`src/rtl/mips_fetch_unit_if.sv`:
```
// Fetch-stage bus: decode/memory side (master) and fetch unit (slave).
// Carries the hazard hold, the decode redirect, the memory word and the IF/ID outputs.
interface mips_fetch_unit_if;
  logic        stall;
  logic        redirect_valid;
  logic [31:0] redirect_target;
  logic [31:0] instr_in;
  logic [31:0] pc;
  logic [31:0] id_instr;
  logic [31:0] id_pc;
  logic        id_valid;
  logic        active;
  logic        fetch_fault;

  modport master (
    output stall, redirect_valid, redirect_target, instr_in,
    input  pc, id_instr, id_pc, id_valid, active, fetch_fault
  );

  modport slave (
    input  stall, redirect_valid, redirect_target, instr_in,
    output pc, id_instr, id_pc, id_valid, active, fetch_fault
  );
endinterface

```
`src/rtl/mips_fetch_unit.sv`:
```
// MIPS instruction-fetch stage: program counter, IF/ID register, branch delay slot
// handling and halt-on-jump-to-zero.
module mips_fetch_unit #(
  parameter logic [31:0] RESET_VECTOR = 32'hBFC00000,
  parameter logic [31:0] HALT_ADDR    = 32'h00000000
) (
  input logic              clk,
  input logic              reset,
  mips_fetch_unit_if.slave bus
);

  typedef enum logic [1:0] {
    RUN    = 2'd0,
    DELAY  = 2'd1,
    HALTED = 2'd2
  } state_t;

  state_t      state;
  logic [31:0] saved_target;

  // A taken redirect is parked in saved_target while the delay slot is fetched,
  // then resolved into a jump, a halt or a fault on the following advance.
  always_ff @(posedge clk) begin
    if (reset) begin
      state           <= RUN;
      saved_target    <= 32'd0;
      bus.pc          <= RESET_VECTOR;
      bus.id_instr    <= 32'd0;
      bus.id_pc       <= 32'd0;
      bus.id_valid    <= 1'b0;
      bus.active      <= 1'b1;
      bus.fetch_fault <= 1'b0;
    end else if (state == HALTED) begin
      bus.id_valid <= 1'b0;
    end else if (!bus.stall) begin
      bus.id_instr <= bus.instr_in;
      bus.id_pc    <= bus.pc;
      bus.id_valid <= 1'b1;
      case (state)
        RUN: begin
          bus.pc <= bus.pc + 32'd4;
          if (bus.redirect_valid) begin
            saved_target <= bus.redirect_target;
            state        <= DELAY;
          end
        end
        DELAY: begin
          if (saved_target == HALT_ADDR) begin
            bus.pc     <= HALT_ADDR;
            bus.active <= 1'b0;
            state      <= HALTED;
          end else if (saved_target[1:0] != 2'b00) begin
            bus.fetch_fault <= 1'b1;
            bus.active      <= 1'b0;
            state           <= HALTED;
          end else begin
            bus.pc <= saved_target;
            state  <= RUN;
          end
        end
        default: state <= HALTED;
      endcase
    end
  end

endmodule

```
`src/flat_wrapper.sv`:
```
// flat-port wrapper written by rule: the top's interface ports become plain ports
module mips_fetch_unit_flat 
#(
  parameter logic [31:0] RESET_VECTOR = 32'hBFC00000,
  parameter logic [31:0] HALT_ADDR    = 32'h00000000
)
  (clk, reset, bus_stall, bus_redirect_valid, bus_redirect_target, bus_instr_in, bus_pc, bus_id_instr, bus_id_pc, bus_id_valid, bus_active, bus_fetch_fault);
  mips_fetch_unit_if bus_i ();
  input logic clk;
  input logic reset;
  input wire logic [$bits(bus_i.stall)-1:0] bus_stall;
  input wire logic [$bits(bus_i.redirect_valid)-1:0] bus_redirect_valid;
  input wire logic [$bits(bus_i.redirect_target)-1:0] bus_redirect_target;
  input wire logic [$bits(bus_i.instr_in)-1:0] bus_instr_in;
  output wire logic [$bits(bus_i.pc)-1:0] bus_pc;
  output wire logic [$bits(bus_i.id_instr)-1:0] bus_id_instr;
  output wire logic [$bits(bus_i.id_pc)-1:0] bus_id_pc;
  output wire logic [$bits(bus_i.id_valid)-1:0] bus_id_valid;
  output wire logic [$bits(bus_i.active)-1:0] bus_active;
  output wire logic [$bits(bus_i.fetch_fault)-1:0] bus_fetch_fault;
  assign bus_i.stall = bus_stall;
  assign bus_i.redirect_valid = bus_redirect_valid;
  assign bus_i.redirect_target = bus_redirect_target;
  assign bus_i.instr_in = bus_instr_in;
  assign bus_pc = bus_i.pc;
  assign bus_id_instr = bus_i.id_instr;
  assign bus_id_pc = bus_i.id_pc;
  assign bus_id_valid = bus_i.id_valid;
  assign bus_active = bus_i.active;
  assign bus_fetch_fault = bus_i.fetch_fault;
  mips_fetch_unit #(.RESET_VECTOR(RESET_VECTOR), .HALT_ADDR(HALT_ADDR)) u_core (.clk(clk), .reset(reset), .bus(bus_i));
endmodule
```
`config.mk`:
```
export PLATFORM = asap7
export DESIGN_NAME = mips_fetch_unit_flat
export DESIGN_NICKNAME = d
export VERILOG_FILES = /design/src/rtl/mips_fetch_unit_if.sv /design/src/rtl/mips_fetch_unit.sv /design/src/flat_wrapper.sv
export SDC_FILE = /design/constraint.sdc
export NUM_CORES = 1
export LEC_CHECK = 0
export BUFFER_PORTS_ARGS = -buffer_cell BUFx2_ASAP7_75t_R
export CAP_MARGIN = 20
export CORE_ASPECT_RATIO = 1.1
export CORE_UTILIZATION = 45
export CORNER = TC
export DETAILED_ROUTE_END_ITERATION = 10
export PLACE_DENSITY = 0.77
export SLEW_MARGIN = 20
export SYNTH_ARGS = -nofsm -noshare
export SYNTH_HDL_FRONTEND = slang
export SYNTH_SLANG_ARGS = --single-unit
```
`constraint.sdc`:
```
# times in ps, capacitances in fF
create_clock -name clk -period 370 [get_ports clk]
set_input_delay 92.5 -clock clk [delete_from_list [all_inputs] [get_ports clk]]
set_output_delay 92.5 -clock clk [all_outputs]
set_load 0.5 [all_outputs]
```
# == Word level (Yosys, flattened, before mapping) ==
# Cells that the tools add are included.
# op_classes
n_eq_ne,4
n_bitwise,3
muxes,9
n_reduce_logical,12
add_sub_neg,1
# op_table
cell,count
$mux W32,2
$pmux W32 S2,1
$add A32 B3 Y32 const B,1
$logic_not A32 Y1,1
$reduce_and A4 Y1,3
$mux W2,3
$reduce_bool A2 Y1,3
$reduce_and A5 Y1,1
$pmux W2 S2,1
$ne A3 B2 Y1 const B,1
$not A1 Y1,3
$reduce_and A3 Y1,1
$eq A2 B1 Y1 const B,1
$eq A2 B2 Y1 const B,1
$logic_not A2 Y1,1
$mux W1,2
$ne A2 B2 Y1 const B,1
$reduce_and A2 Y1,1
$reduce_or A2 Y1,1
# word_totals
in_bits,68
reg_bits,133
wordCells,37

# == Depth between registers and ports, before layout ==
# depth
ltp_word,4
depth_mapped,8

# == Worst setup path after synthesis ==
# No wires, ideal clock.
# synth_path
path_kind,reg2reg
start,"register, netlist name u_core.bus.pc[5]"
end,"register, netlist name u_core.bus.pc[30]"
n_path_buf,1
path_slack_ps,60.5
period_less_slack_ps,309.5
setup_ps,21.6
t_arrival_ps,287.9
stages_incl_launch_ff,7
path_cell_list,DFFHQNx1 -> OR5x1 -> OR3x2 -> BUFx3 -> OR5x1 -> AO21x1 -> AOI21x1
# synth_via
elab_chain_len,2
# synth_rtl
item,line_no,text
$add A32 B3 Y32,mips_fetch_unit.sv:41,bus.pc <= bus.pc + 32'd4;
$pmux W32 S2,mips_fetch_unit.sv:39,case (state)
# No other way between the ends.
# A chain may end at the register's enable or synchronous reset.

# == Final worst setup path ==
# layout_path
start,"register, netlist name u_core.bus.pc[4]"
end,"register, netlist name u_core.bus.pc[25]"
# layout_via
elab_chain_len,2
# layout_rtl
item,line_no
$add A32 B3 Y32,mips_fetch_unit.sv:41
$pmux W32 S2,mips_fetch_unit.sv:39
# No other way between the ends.

==> metrics <==
status=finished clean; Tmin final=around 330 ps; reg2reg end=u_core.bus.pc[25]; Worst Clk Skew=around 5.3 ps; Via Count=about 6,800; cells on worst reg2reg path=5; TritonCTS buffer count=17; die area=259 µm²; GR peak layer=M2; worst setup path end=u_core.bus.pc[25]; VDD IR-drop max=3.30 mV; FF-to-FF Start=u_core.bus.pc[4]; Worst Max-Slew Pin Slew=approximately 200 ps; area of the multi-input gates=41.6 µm²; R2R Setup Slk=37 ps; Post-Syn Area=between 80 and 90 µm²; fillcell total=1,052; vias in the first global route=6,111; post-CTS resize count=0; die width=15.4 µm; Critical Path Source Type=flip-flop; vias per inst=6.98; Layout Nets=925; LEAKAGE=between 0.09 and 0.1 µW; RSZ-0062 raised after global routing=false; M2 Use GR=0.229; first-pass GRT wire length=3.04 mm; Synth Warn #=1; Worst EP arrival=410 ps; Hold Fails Final Rpt=0; CTS sink count=133; worst skew pair latency=83 ps; Synth Register Bits=about 130; Starting DRT DRC Count=299; Distinct cells, synth=33; Setup TNS=0 ps; fin. max-slew vios=0; Tot GR Track Use=0.0901; largest net degree at the start of global routing=129; GRT M4 Usage=0.0334; GR Overflow Total=0; synthesized area per cell=0.126 µm²; Setup CP Type=reg2reg; register area share after synthesis=0.433; final worst path period share=0.899; Worst-path clk slew=16 ps; final WL=1.93 mm; CTS tree=done; setup violators final=0; Syn Nets=just under 800; hold buffer count at CTS=0; M3 Use GR=0.155; Worst EP required=447 ps; area grow syn2layout=21.5%; Worst Setup SP=u_core.bus.pc[4]; Residual DRC=0; top cell type's share of synthesized area=0.433; WL per Instance=about 2.0 µm; Port Buf Inserts=166; Final ANT Viol Nets=0; I/O pin total=167; initial core utilization=0.458; CTS H-tree depth=4; Die Ht=16.8 µm; Reg area=38.8 µm²; row count=54; core area=195 µm²; largest cells by area after synthesis=DFFHQNx1 (43%), OA211x2 (13%), NAND2x1 (11%); MaxCap Viol Count=0; setup repair bufs after CTS=0; DRT Pass-1 Iters=4; worst hold path startpoint=bus_redirect_target[4]; PD cells=approximately 10,000 nW/µm²; Post-Synthesis Cells=709; CTS max path bufs=2; share of cells above drive strength 1=0.400; Root Buffer=BUFx4; Rel. slew slack=0.390; fmax=between 3 and 4 GHz; Hold WC Path Type=in2reg; antenna cells=0; RePlAce Congestion=0.565; critical path capture point type=flip-flop; area leader, netlist=DFFHQNx1; hpwl dp=1.37 mm; Power Total=1120 µW; CP max FO=26
## cells in the mapped netlist
| library cell | count |
|---|---|
| INVx1 | 114 |
| AND2x2 | 6 |
| AO22x1 | 1 |
| AOI211x1 | 1 |
| OA33x2 | 1 |
| AO32x1 | 6 |
| OR4x1 | 20 |
| DFFHQNx1 | 133 |
| AOI221x1 | 1 |
| AND3x1 | 5 |
| AOI22x1 | 1 |
| AO21x1 | 41 |
| OAI21x1 | 12 |
| AOI21x1 | 11 |
| NOR3x1 | 2 |
| AND4x1 | 10 |
| AO221x1 | 2 |
| NAND3x1 | 1 |
| NOR2x1 | 9 |
| OAI22x1 | 3 |
| OA22x2 | 2 |
| OR5x1 | 11 |
| OR2x2 | 7 |
| OR3x1 | 26 |
| OA211x2 | 102 |
| NAND2x1 | 111 |
| BUFx3 | 4 |
| OA21x2 | 7 |
| BUFx2 | 52 |
| AND4x2 | 1 |
| OA31x2 | 2 |
| OR3x2 | 1 |
| AND5x1 | 3 |
## where the power goes
group	internal (µW)	switching, µW	total, µW
Clock	311	179	489
Sequential	460	22.9	483
Combinational	81.4	70.9	152
## logic make-up (layout without fill, tap and decap cells)
| logic type | Yosys count | after routing | synth area share |
|---|---|---|---|
| simple gates | 213 | 213 | 0.221 |
| compound gates | 193 | 193 | 0.244 |
| flops | 133 | 133 | 0.433 |
| buf+inv | 170 | 331 | 0.102 |
## metal layers
layer  vias up  wire length (µm)
M1        2729                 -
M2        3587               819
M3         431               837
M4          82               203
M5           0                65
M6           0                 0
M7           -                 0
## flip-flops by register name, summed over array words and instances, names as in the netlist
register                flops
u_core.bus.id_pc           32
u_core.bus.id_instr        32
u_core.bus.active           1
u_core.state                2
u_core.bus.fetch_fault      1
u_core.saved_target        32
u_core.bus.id_valid         1
u_core.bus.pc              32
## how the worst min path moves through the flow
stage          slack (ps)                endpoint  depth (start not counted)
6_report               40  u_core.saved_target[4]                          2
3_3_place_gp           54        u_core.bus.pc[1]                          1
3_5_place_dp           54        u_core.bus.pc[1]                          1
2_1_floorplan          52        u_core.bus.pc[0]                          1
5_1_grt                35  u_core.bus.id_instr[1]                          2
4_1_cts                38  u_core.saved_target[4]                          2
## critical path, stage by stage (launching register included)
cell	delay [ps]
DFFHQNx1	64
OR5x1	55
OR3x2	72
OR4x1	60
OR5x1	50
AND4x2	20
## per-stage QoR
stage | worst slack [ps] | instance area (µm²) | std cells | utilization | hold slack [ps]
5_1_grt | 31.3 | 109 | 978 | 0.557 | 34.6
6_report | 37.3 | 109 | 978 | 0.557 | 40.2
3_5_place_dp | 46.1 | 103 | 946 | 0.527 | 54.2
2_1_floorplan | 60.5 | 89.5 | 709 | - | 52.4
4_1_cts | 41.4 | 109 | 978 | 0.557 | 37.9
3_3_place_gp | 48.6 | 103 | 946 | 0.527 | 54.2
## cell type report
type	instances	share of cell area
Clock buffer	25	0.0492
Multi-Input combinational cell	406	0.382
Tap cell	108	0.0290
Clock inverter	7	0.00550
Timing Repair Buffer	185	0.131
Inverter	114	0.0460
Sequential cell	133	0.357
## placed cells by master (no fill, tap or decap), drive strengths merged
cell type,n
AOI22,1
OAI22,3
OA21,7
NOR2,9
NOR3,2
AND5,3
OR4,20
OR2,7
OR5,11
AO22,1
AO32,6
AOI21,11
OR3,27
BUF,210
AND3,5
AND4,11
OA211,102
AOI211,1
AO21,41
AND2,6
DFFHQN,133
AOI221,1
AO221,2
OA31,2
NAND2,111
OA22,2
OAI21,12
NAND3,1
INV,121
OA33,1
(Power assumes the default switching activity.)
